**src/rtl/alu_program_sequencer.sv**
```systemverilog
// Program sequencer for the ALU instruction decoder: writable program memory, PC, run/step issue.
// Optional build macro SEQ_LOOP_EN turns opcode 4'hE into a bounded loop-back marker.
module alu_program_sequencer #(
  parameter int PROG_DEPTH = 16,
  parameter int ADDR_W     = 4,
  parameter int MAX_LOOPS  = 3
) (
  input  logic              clk,
  input  logic              reset,
  input  logic              prog_we,
  input  logic [ADDR_W-1:0] prog_addr,
  input  logic [3:0]        prog_data,
  input  logic              start,
  input  logic              step_mode,
  input  logic              step,
  input  logic              halt_req,
  output logic [3:0]        instruction,
  output logic              instr_valid,
  output logic [ADDR_W-1:0] pc,
  output logic              busy,
  output logic              done,
  output logic              prog_err
);

  typedef enum logic [1:0] {IDLE, RUN, STEP, DONE} state_t;

  localparam logic [3:0]        OP_IDLE   = 4'hF;
  localparam logic [ADDR_W-1:0] LAST_ADDR = ADDR_W'(PROG_DEPTH - 1);

  state_t            state, state_nx;
  logic [3:0]        mem [PROG_DEPTH];
  logic [3:0]        fetch_op;
  logic              do_fetch;
  logic [ADDR_W-1:0] pc_nx;
  logic [3:0]        instr_nx;
  logic              valid_nx, done_nx, err_nx;

`ifdef SEQ_LOOP_EN
  localparam int LOOP_W = (MAX_LOOPS < 1) ? 1 : $clog2(MAX_LOOPS + 1);
  logic [LOOP_W-1:0] loop_cnt, loop_cnt_nx;
`endif

  assign fetch_op = mem[pc];
  assign busy     = (state == RUN) || (state == STEP);

  // NOTE: program memory has no reset branch so it maps onto plain RAM; contents are undefined until written.
  always_ff @(posedge clk) begin
    if (prog_we && state == IDLE) mem[prog_addr] <= prog_data;
  end

  // NOTE: every next-value signal is defaulted first so no path through the case leaves one unassigned (no latches).
  always_comb begin
    state_nx = state;
    pc_nx    = pc;
    instr_nx = OP_IDLE;
    valid_nx = 1'b0;
    done_nx  = 1'b0;
    err_nx   = prog_err;
    do_fetch = 1'b0;
`ifdef SEQ_LOOP_EN
    loop_cnt_nx = loop_cnt;
`endif

    unique case (state)
      IDLE: begin
        if (start) begin
          if (halt_req) begin
            err_nx = 1'b1;
          end else begin
            pc_nx    = '0;
            err_nx   = 1'b0;
            state_nx = step_mode ? STEP : RUN;
`ifdef SEQ_LOOP_EN
            loop_cnt_nx = '0;
`endif
          end
        end
      end
      RUN, STEP: begin
        if (prog_we) err_nx = 1'b1;
        if (halt_req) state_nx = IDLE;
        else          do_fetch = (state == RUN) || step;
      end
      DONE: begin
        done_nx  = 1'b1;
        state_nx = IDLE;
      end
      default: state_nx = IDLE;
    endcase

    // Halt opcode and loop marker are consumed here and never reach the decoder.
    if (do_fetch) begin
      if (fetch_op == OP_IDLE) begin
        state_nx = DONE;
      end
`ifdef SEQ_LOOP_EN
      else if (fetch_op == 4'hE) begin
        if (loop_cnt < LOOP_W'(MAX_LOOPS)) begin
          pc_nx       = '0;
          loop_cnt_nx = loop_cnt + 1'b1;
        end else begin
          state_nx = DONE;
        end
      end
`endif
      else begin
        instr_nx = fetch_op;
        valid_nx = 1'b1;
        if (pc == LAST_ADDR) state_nx = DONE;
        else                 pc_nx    = pc + 1'b1;
      end
    end
  end

  // NOTE: sequential state uses non-blocking assignments so all registers update from pre-edge values.
  always_ff @(posedge clk or posedge reset) begin
    if (reset) begin
      state       <= IDLE;
      pc          <= '0;
      instruction <= OP_IDLE;
      instr_valid <= 1'b0;
      done        <= 1'b0;
      prog_err    <= 1'b0;
`ifdef SEQ_LOOP_EN
      loop_cnt    <= '0;
`endif
    end else begin
      state       <= state_nx;
      pc          <= pc_nx;
      instruction <= instr_nx;
      instr_valid <= valid_nx;
      done        <= done_nx;
      prog_err    <= err_nx;
`ifdef SEQ_LOOP_EN
      loop_cnt    <= loop_cnt_nx;
`endif
    end
  end

endmodule

```
**config.mk**
```make
export PLATFORM = asap7
export DESIGN_NAME = alu_program_sequencer
export DESIGN_NICKNAME = d
export VERILOG_FILES = /design/src/rtl/alu_program_sequencer.sv
export SDC_FILE = /design/constraint.sdc
export NUM_CORES = 1
export LEC_CHECK = 0
export BUFFER_PORTS_ARGS = -buffer_cell BUFx2_ASAP7_75t_R
export CAP_MARGIN = 25
export CORE_ASPECT_RATIO = 1.25
export CORE_UTILIZATION = 30
export CORNER = TC
export CTS_BUF_LIST = BUFx2_ASAP7_75t_R
export DETAILED_ROUTE_END_ITERATION = 10
export PLACE_DENSITY = 0.48
export SYNTH_ARGS = -nofsm -noshare
export SYNTH_HDL_FRONTEND = slang
export SYNTH_SLANG_ARGS = --single-unit
```
**constraint.sdc**
```tcl
# times in ps, capacitances in fF
create_clock -name clk -period 735 [get_ports clk]
set_clock_uncertainty 15 [all_clocks]
set_input_delay 110.25 -clock clk [delete_from_list [all_inputs] [get_ports clk]]
set_output_delay 110.25 -clock clk [all_outputs]
set_load 10 [all_outputs]
```
* Yosys cells after proc, flatten, opt, wreduce, memory -nomap -nowiden *
Memories as Yosys holds them, arrays and structs flattened.
Cells that the tools add are included.

storage, ports and cells
  register bits = 13
  RAM bits = 64
  bits of input ports = 15
  output and inout port bits = 12
  word-level logic and storage cells = 49
  memories kept = 1

cells by class
  add/sub/neg operators = 1
  equal/unequal tests = 7
  mux-type cells = 27
  reduce and logical (&&, ||, !) cells = 7

memories
  name  words  width  rd ports  clocked after Yosys merged registers in  write ports  line  text
  mem   16     4      1         0                                        1            31    logic [3:0] mem [PROG_DEPTH];

operators with widths
  cell                                                  number
  two-way mux 4 bit                                     8
  two-way mux 2 bit                                     7
  two-way mux 1 bit                                     10
  equality test 4 bit (second input constant)           2
  case mux 2 bit (3 select lines)                       1
  adder 4 x 1 -> 4 bit (second input constant)          1
  equality test 2 bit (second input constant)           2
  inequality test 2 bit (second input constant)         2
  AND reduction 3 bit                                   1
  equality test 2 x 1 -> 1 bit (second input constant)  1
  logical NOT 2 bit                                     1
  logical OR 1 bit                                      2
  case mux 1 bit (2 select lines)                       1
  nonzero test 2 bit                                    1
  OR reduction 2 bit                                    1
  logical AND 1 bit                                     1

* Depth between registers and ports, before layout *
Gate-level depths: netlist of the first run.

  depth after elaboration = 7
  mapped depth = 9
  depth with buffers taken out = 7

* Worst setup path after synthesis of the first run *
OpenSTA, ideal clock, no wires.

  kind = register to register
  start point = register pc[1]
  end point = register state[0]
  setup time = 8.7 ps
  arrival time = 325.8 ps
  data required time = 711.3 ps
  slack = 385.5 ps
  cell stages (with the launch flop) = 9
  clock period less this slack = 349.5 ps
  cells stage by stage = DFFASRHQNx1 -> INVx1 -> BUFx3 -> AND3x1 -> OR4x1 -> AOI221x1 -> OA211x2 -> AO32x1 -> AO32x1

on the way
  longest elaborated chain between the ends = 4
  elaborated cells on any way between the ends = 6
  those cells by class = 2 x eq/ne; 3 x mux; 1 x memory

ends and longest elaborated chain
  element                                                            line     text
  start: declaration                                                 19       output logic [ADDR_W-1:0] pc,
  start signal: assignment                                           129      pc <= pc_nx;
  memory (16 x 4 bit) / equality test 4 bit (equally long branches)  --
  equality test 4 bit / two-way mux 2 bit (equally long branches)    93, 109
  two-way mux 2 bit *                                                93       if (fetch_op == OP_IDLE) begin
  two-way mux 2 bit *                                                92       if (do_fetch) begin
  net state_nx[0]                                                    30       state_t state, state_nx;
  end signal: assignment                                             128      state <= state_nx;
  end: declaration                                                   30

Mark *: on every way through the listed nets, which the timed path passes. The rest lies on a longest branch.
A chain may end at the register's enable or synchronous reset.

* Final worst setup path of the first run *
  start point = register pc[1]
  end point = register state[1]

The elaborated chain is that of the path after synthesis.

==> results.cfg, run 1 <==
[critical_path]
critPathSlowestCell = OA211x2
crit_chain = BUFx3, INVx1, OA211x2, OR4x1, OA211x2, AOI21x1, AO32x1, AO32x1
worstSetupStartpointType = flop
cp-end-kind = flop
critPathRequiredTime_ps = 767
path_class = flop to flop
cpPeakStageDelay_ps = 70
cp_max_fo = 25
arrival_ps = 487

[route]
drt_iter0_drc = 95
m2_length_microns = 495
dr_wl_m3_microns = 625
wirelength_microns = 1200
avgRoutedWirePerCell_microns = 2.13
firstDrtPassIters = 4
drc = 0
ant_nets = 0
viasPerCell = 6.65
route.m4.wl_microns = 52
vias = 3737

[run_status]
run_status = finished, final reports clean

[placed_design]
place.gp.congestion = 0.535
hpwl_microns = 850
io_buffers = 26
place_area_sq_um = 58.5
preCtsSetupSlack_ps = 293

[clocking]
clock_path_buffers = 2
cts_buffers = 9
clk_latency_ps = 68
postCtsSetupRepairBufs = 0
ctsHoldBuffers = 0
cts-resized-gates = 0
clkTransAtPathRegs_ps = 39
cts_tree = done
root_buffer = BUFx2
htreeDepth = 3
cts_sinks = 77

[sta]
hold_viol = 0
tightestPinTransition_ps = 135
layout_setup_ws_ps = 281
fmax_mhz = 2200
fin_tns_setup_ps = 0
post-route-period-util_pct = 61.8
finalSetupViolations = 0
finalCriticalPeriod_ps = 454
rsz0062_at_grt = no
maxSlewViolCount = 0
relSlewSlack_pct = 57.8

[floorplanning]
die_w_microns = 14.1
start_util_pct = 30.8
dieArea_sq_um = 243
io_pins = 27
die_h_microns = 17.2
rows = 55
core_sq_um = 180

[min_path]
hold_path.class = flop to flop

[power]
power.leakage_nw = 45.0
p_per_area_mw_per_mm2 = 9850
ir_drop_mv = 1.61
fin_total_pwr_w = 0.000588

[final_layout]
final_net_count = 462
layout-drive-gt1-share_pct = 28.5
utilization_pct = 33.2
final_cell_area_sq_um = 59.7
area_delta_synth_final_pct = 7.97
n_antenna_cell = 0
fillers = 890

[run]
drv_cap = 0

[synth]
synth_cell_types = 36
synth-seq-cells = 77
ys_warn_count = 1
syn_avg_cell_area_sq_um = 0.130
ys_seq_area_share_pct = 42.7
syn_inst = 425
syn_area_sq_um = 55.3

[global_route]
grt_overflow = 0
grt_pass1_wl_microns = 1820
grt_pass1_vias = 3312
grt_use_total_pct = 6.08
grt_max_degree = 30
[path summary, 6_finish.rpt]
check | from | end | slack, ps | depth (start not counted)
max in group asynchronous | reset | instruction[3] | 587 | 2
worst max register to register | pc[1] | state[1] | 281 | 8
min in group asynchronous | reset | prog_err | 52 | 2
worst min-delay path | mem[3][1] | mem[3][1] | 49 | 2
worst min register to register | mem[3][1] | mem[3][1] | 49 | 2
worst max-delay path | pc[1] | state[1] | 281 | 8
[critical path: cells and delay by family, from the launching register on]
kind | cells | cell delay, ps
AO/OA/AOI/OAI | 5 | 202
buffers and inverters | 2 | 109
flip-flops | 1 | 62
AND/OR/NAND/NOR | 1 | 36
[power breakdown]
part | internal, W | switching [W] | leakage, nW
registers | 0.000228 | 0.0000503 | 16.7
clock network | 0.0000174 | 0.0000436 | 1.11
logic | 0.000134 | 0.000114 | 27.2
[through the flow]
step | cells | hold WS (ps)
2_1_floorplan | 437 | 48.0
3_3_place_gp | 546 | 50.4
3_5_place_dp | 546 | 50.4
4_1_cts | 562 | 48.9
5_1_grt | 562 | 50.2
6_report | 562 | 48.7
[routing by layer]
| metal | track usage (%) | part of all wire, % | vias up |
|---|---|---|---|
| M1 | - | - | 1475 |
| M2 | 13.3 | 41 | 2145 |
| M3 | 13.1 | 52 | 98 |
| M4 | 1.43 | 4.4 | 19 |
| M5 | 1.61 | 1.8 | 0 |
| M6 | 0 | 0 | 0 |
| M7 | 0 | 0 | - |
[flip-flops by register name, indices dropped and copies added, names as in the netlist]
signal and flops:
done 1, instr_valid 1, instruction 4, mem 64, pc 4, prog_err 1, state 2
[cell type report]
type | instances | area (sq um) | share of cell area [%]
clock buffer | 11 | 0.802 | 1.34
multi-input combinational | 279 | 27.4 | 45.9
clock inverter | 5 | 0.350 | 0.586
tie | 13 | 0.569 | 0.953
timing repair buffer | 28 | 2.07 | 3.47
sequential | 77 | 23.6 | 39.5
inverter | 39 | 1.72 | 2.88
tap | 110 | 3.21 | 5.38
[cell usage in the layout, fill, tap and decap left out, drive strengths merged, types with 2 or more instances in the layout]
master     netlist  layout
AND2            17      17
AND3            23      23
AND4             2       2
AND5             4       4
AO21            43      43
AO221            2       2
AO31             3       3
AO32             7       7
AOI21            4       4
AOI221           2       2
BUF             29      39
DFFASRHQN       13      13
DFFHQN          64      64
INV             39      44
NAND2           54      54
NOR2            29      29
OA21            35      35
OA211           19      19
OAI21            3       3
OR2              7       7
OR3             12      12
OR4              5       5
TIEHI            1      13
[logic make-up after synthesis]
logic type | after synthesis | share of synthesized area, %
AND/OR/NAND/NOR | 156 | 25.4
XOR/XNOR | 1 | 0.290
AO/OA/AOI/OAI | 121 | 23.6
flip-flops | 77 | 42.7
adder cells (fa/ha/maj) | 1 | 0.237
other | 1 | 0.0791
buffers and inverters | 68 | 7.73
[cell usage after synthesis]
| cell | instances | share of area [%] |
|---|---|---|
| AND2x2 | 17 | 2.7 |
| AND3x1 | 23 | 3.6 |
| AND4x1 | 2 | 0.37 |
| AND5x1 | 4 | 0.84 |
| AO21x1 | 43 | 6.8 |
| AO221x1 | 2 | 0.53 |
| AO22x1 | 1 | 0.24 |
| AO31x2 | 3 | 1.3 |
| AO32x1 | 7 | 1.5 |
| AOI211x1 | 1 | 0.32 |
| AOI21x1 | 4 | 0.84 |
| AOI221x1 | 2 | 0.74 |
| BUFx12f | 1 | 0.47 |
| BUFx2 | 23 | 3.0 |
| BUFx3 | 1 | 0.16 |
| BUFx4f | 2 | 0.42 |
| BUFx6f | 2 | 0.53 |
| DFFASRHQNx1 | 13 | 8.9 |
| DFFHQNx1 | 64 | 34 |
| INVx1 | 38 | 3.0 |
| INVx2 | 1 | 0.11 |
| MAJx2 | 1 | 0.24 |
| NAND2x1 | 54 | 8.5 |
| NAND3x1 | 1 | 0.29 |
| NOR2x1 | 29 | 4.6 |
| NOR3x1 | 1 | 0.29 |
| OA211x2 | 19 | 4.0 |
| OA21x2 | 35 | 6.5 |
| OA22x2 | 1 | 0.26 |
| OAI21x1 | 3 | 0.63 |
| OR2x2 | 7 | 1.1 |
| OR3x1 | 12 | 1.9 |
| OR4x1 | 5 | 0.92 |
| OR5x1 | 1 | 0.21 |
| TIEHIx1 | 1 | 0.079 |
| XOR2x2 | 1 | 0.29 |
Note: power is estimated with default switching activity, not from simulation.
==> inputs of run 2 (changes only) <==
--- a/config.mk
+++ b/config.mk
@@ -12,7 +12,7 @@
 export CORNER = TC
 export CTS_BUF_LIST = BUFx2_ASAP7_75t_R
 export DETAILED_ROUTE_END_ITERATION = 10
-export PLACE_DENSITY = 0.48
+export PLACE_DENSITY = 0.5
 export SYNTH_ARGS = -nofsm -noshare
 export SYNTH_HDL_FRONTEND = slang
 export SYNTH_SLANG_ARGS = --single-unit
==> constraint.sdc (replaced) <==
# times in ps, capacitances in fF
create_clock -name clk -period 370 [get_ports clk]
set_clock_uncertainty 15 [all_clocks]
set_input_delay 55.5 -clock clk [delete_from_list [all_inputs] [get_ports clk]]
set_output_delay 55.5 -clock clk [all_outputs]
set_load 10 [all_outputs]
==> results.cfg, run 2 (same netlist as run 1, synthesis figures left out) <==
[clocking]
root_buffer = BUFx2
cts_buffers = 9
clk_latency_ps = 69
cts_sinks = 77
cts_tree = done
clock_path_buffers = 2
htreeDepth = 3
clkTransAtPathRegs_ps = 40

[final_layout]
area_delta_synth_final_pct = 11.5
finalNonFillerCells = 580
final_common_cell = DFFHQNx1
largest_register = mem
final_net_count = 480
mostFrequentLayoutCells = DFFHQNx1 (64), NAND2x1 (54), AO21x1 (43)
final_cell_area_sq_um = 61.6
largest_reg_flops = 64
n_antenna_cell = 0
largest_registers = mem x64, instruction x4, pc x4
layout-drive-gt1-share_pct = 31.7

[route]
ant_nets = 0
m2_length_microns = 492
topRoutingLayerUsed = M5
drc = 0
dr_wl_m3_microns = 635
viasPerCell = 6.61
firstDrtPassIters = 3
route.m4.wl_microns = 69
drt_iter0_drc = 54
wirelength_microns = 1230
avgRoutedWirePerCell_microns = 2.11
vias = 3832

[sta]
tightestPinTransition_ps = 131
maxSlewViolCount = 0
rsz0062_at_grt = yes
finalCriticalPeriod_ps = 370
layout_setup_ws_ps = -0.0834
fmax_mhz = 2700
hold_viol = 0
post-route-period-util_pct = 100
relSlewSlack_pct = 59.1
finalSetupViolations = 2

[global_route]
grt_pass1_vias = 3418
grt_pass1_wl_microns = 1850
grt_max_degree = 25
grt_overflow = 0
grt_use_total_pct = 6.18

[critical_path]
worstSetupStartpointType = flop
cp-end-kind = flop
path_class = flop to flop
crit_top_cell = AO32x1
arrival_ps = 403
critPathSlowestCell = DFFASRHQNx1
critPathRequiredTime_ps = 403
rr_worst_depth = 9
cpPeakStageDelay_ps = 80
cp_max_fo = 7
crit_chain = BUFx6f, BUFx3, AND3x1, AO31x2, OR4x1, AOI221x1, OA211x2, AO32x1, AO32x1

[floorplanning]
core_sq_um = 180
die_h_microns = 17.2
die_w_microns = 14.1
rows = 55
io_pins = 27
start_util_pct = 30.8
dieArea_sq_um = 243

[run]
drv_cap = 0

[placed_design]
hpwl_microns = 853
place.gp.congestion = 0.548
placed_cells = 555
io_buffers = 26
place_area_sq_um = 59.5

[power]
p_per_area_mw_per_mm2 = 19600
power.leakage_nw = 48.5
ir_drop_mv = 2.73
fin_total_pwr_w = 0.00121

[min_path]
hold_path.class = input port to flop
hold_depth = 3

[run_status]
run_status = complete, but fails checks
violations = setup timing
==> run 2: worst paths after layout <==
check	from	to	slack (ps)
max	pc[0]	state[0]	-0.08
min	halt_req	state[1]	4
max reg2reg	pc[0]	state[0]	-0.08
min reg2reg	mem[5][3]	mem[5][3]	48
max in group asynchronous	reset	instruction[3]	262
min in group asynchronous	reset	instr_valid	13
==> run 2: report_power, final <==
| part | internal [W] | switching (W) | leakage [nW] |
|---|---|---|---|
| registers | 0.000454 | 0.0000867 | 16.7 |
| clock network | 0.0000316 | 0.0000916 | 1.15 |
| logic | 0.000293 | 0.000252 | 30.6 |
| total | 0.000778 | 0.000430 | 48.5 |
==> run 2: what timing repair did <==
| action | 4_1_cts | 5_1_grt |
|---|---|---|
| endpoints found under the hold margin | 10 | 0 |
| setup endpoints to repair | 0 | 6 |
| hold buffers | 2 | 0 |
| gates resized for setup | 0 | 6 |
| setup buffers | 0 | 5 |
==> run 2: layout make-up <==
class                      count  area [sq um]
fill                         878           118
multi-input combinational    279          27.4
sequential                    77          23.6
timing repair buffer          46          3.94
tap                          110          3.21
inverter                      39          1.75
clock buffer                   9         0.656
tie                           13         0.569
clock inverter                 7         0.510
==> run 2: per-layer routing <==
metal,up-vias,track usage (%)
M1,1511,-
M6,0,0
M7,-,0
M2,2138,13.9
M5,0,1.88
M3,164,12.9
M4,19,1.25
==> run 2: worst max-delay path, delay by kind of cell, from the launching register on <==
kind	cells	cell delay [ps]
buffers and inverters	2	53
and+or+nand+nor	2	60
AOI/OAI and AO/OA	5	140
DFF	1	80
==> run 2: metrics by stage <==
stage	utilization, %	setup slack (ps)	setup TNS, ps	hold slack [ps]
2_1_floorplan	-	20.5	0	48.0
3_3_place_gp	33.1	10.7	0	50.4
3_5_place_dp	33.1	2.94	0	49.7
4_1_cts	33.8	0.262	0	1.68
5_1_grt	34.3	-7.95	-20.2	2.65
6_report	34.3	-0.0834	-0.149	4.25
==> inputs of run 3 (changes only) <==
--- a/config.mk
+++ b/config.mk
@@ -11,8 +11,11 @@
 export CORE_UTILIZATION = 30
 export CORNER = TC
 export CTS_BUF_LIST = BUFx2_ASAP7_75t_R
+export CTS_CLUSTER_SIZE = 28
 export DETAILED_ROUTE_END_ITERATION = 10
+export MAX_ROUTING_LAYER = M5
 export PLACE_DENSITY = 0.5
+export SETUP_SLACK_MARGIN = 2.0
 export SYNTH_ARGS = -nofsm -noshare
 export SYNTH_HDL_FRONTEND = slang
 export SYNTH_SLANG_ARGS = --single-unit
==> results.cfg, run 3 (same netlist as run 1, synthesis figures left out) <==
[run]
drv_cap = 0

[placed_design]
io_buffers = 26
hpwl_microns = 864
place.gp.congestion = 0.599

[sta]
maxSlewViolCount = 0
finalSetupViolations = 0
tightestPinTransition_ps = 137
fmax_mhz = 2760
relSlewSlack_pct = 57.1
finalCriticalPeriod_ps = 362
hold_viol = 0
rsz0062_at_grt = yes
post-route-period-util_pct = 97.8

[global_route]
grt_pass1_wl_microns = 1840
grt_use_total_pct = 7.99
grt_pass1_vias = 3453
grt_max_degree = 25
grt_overflow = 0

[power]
ir_drop_mv = 2.96
power.leakage_nw = 48.8
p_per_area_mw_per_mm2 = 19700
fin_total_pwr_w = 0.00122

[clocking]
cts_sinks = 77
root_buffer = BUFx2
clock_path_buffers = 2
clk_latency_ps = 68
cts_tree = done
htreeDepth = 3
cts_buffers = 9
clkTransAtPathRegs_ps = 38

[critical_path]
crit_chain = BUFx6f, OR2x2, OA211x2, OR4x1, AOI221x1, OA211x2, AO32x1, AO32x1
cpPeakStageDelay_ps = 77
reg2reg_from = pc[0]
rr_worst_depth = 8
critPathRequiredTime_ps = 403
endpoint = state[1]
regToRegEndpoint = state[1]
cp-end-kind = flop
arrival_ps = 394
critPathSlowestCell = DFFASRHQNx1
r2r_setup_slack_ps = 8
cp_max_fo = 8
worstSetupStartpointType = flop
path_class = flop to flop
startpoint = pc[0]

[route]
viasPerCell = 6.50
drc = 0
firstDrtPassIters = 3
avgRoutedWirePerCell_microns = 2.10
wirelength_microns = 1220
ant_nets = 0
vias = 3782
drt_iter0_drc = 122

[min_path]
hold_path.class = input port to flop
hold_depth = 3

[floorplanning]
die_h_microns = 17.2
rows = 55
io_pins = 27
core_sq_um = 180
dieArea_sq_um = 243
die_w_microns = 14.1
start_util_pct = 30.8

[final_layout]
largest_reg_flops = 64
final_net_count = 482
utilization_pct = 34.4
largest_register = mem
layout-drive-gt1-share_pct = 32.0
n_antenna_cell = 0
final_common_cell = DFFHQNx1
mostFrequentLayoutCells = DFFHQNx1 (64), NAND2x1 (53), AO21x1 (43)
area_delta_synth_final_pct = 11.9
largest_registers = mem x64, instruction x4, pc x4

[run_status]
run_status = finished, final reports clean
[run 3: changes by cell type in the layout (fill, tap and decap cells not counted), sizes merged]
cell / before / now
INV: 46 / 45
BUF: 55 / 58
[run 3: stage by stage]
stage | setup TNS, ps | worst slack [ps] | cells | cell area, sq um | hold slack [ps]
CTS | 0 | 4.50 | 572 | 60.8 | 0.494
floorplan | 0 | 20.5 | 437 | 55.8 | 48.0
global route | -0.438 | -0.438 | 582 | 61.9 | 3.39
finish | 0 | 8.29 | 582 | 61.9 | 5.38
detailed placement | 0 | 7.01 | 555 | 59.5 | 49.9
global placement | 0 | 10.4 | 555 | 59.5 | 50.3
[run 3: report_power, final]
part	internal (W)	switching [W]
Clock	0.0000339	0.0000914
Combinational	0.000298	0.000252
Sequential	0.000454	0.0000886
Total	0.000785	0.000432
[run 3: area by class of cell]
cell class                      count  area (sq um)
Inverter                           39          1.72
Clock inverter                      6         0.467
Tap cell                          110          3.21
Tie cell                           13         0.569
Fill cell                         890           118
Sequential cell                    77          23.6
Multi-Input combinational cell    279          27.5
Clock buffer                       10         0.729
Timing Repair Buffer               48          4.11
[run 3: worst min path at each step]
stage,start,to,slack (ps)
finish,halt_req,state[1],5
global route,halt_req,state[1],3
CTS,step_mode,state[0],0.5
detailed placement,mem[5][3],mem[5][3],50
global placement,mem[7][0],mem[7][0],50
floorplan,mem[5][3],mem[5][3],48
[run 3: worst max-delay path: cells and delay by family, from the launching register on]
family / cells / cell delay (ps)
AO/OA/AOI/OAI: 5 / 151
buffers and inverters: 1 / 31
flip-flops: 1 / 77
AND/OR/NAND/NOR: 2 / 67
[run 3: layer usage]
layer  vias up  track usage [%]  wire length [microns]
M7           -                -                      0
M3         149             13.3                    641
M2        2101             13.3                    487
M4          17             1.35                     68
M1        1515                -                      -
M6           0                -                      0
M5           0             1.70                     26
[run 3: repair_timing]
| action | CTS | global route |
|---|---|---|
| setup buffers | 0 | 8 |
| gates resized for setup | 0 | 5 |
| hold buffers | 1 | 1 |
| hold endpoints to repair | 9 | 1 |
| setup endpoints to repair | 0 | 6 |
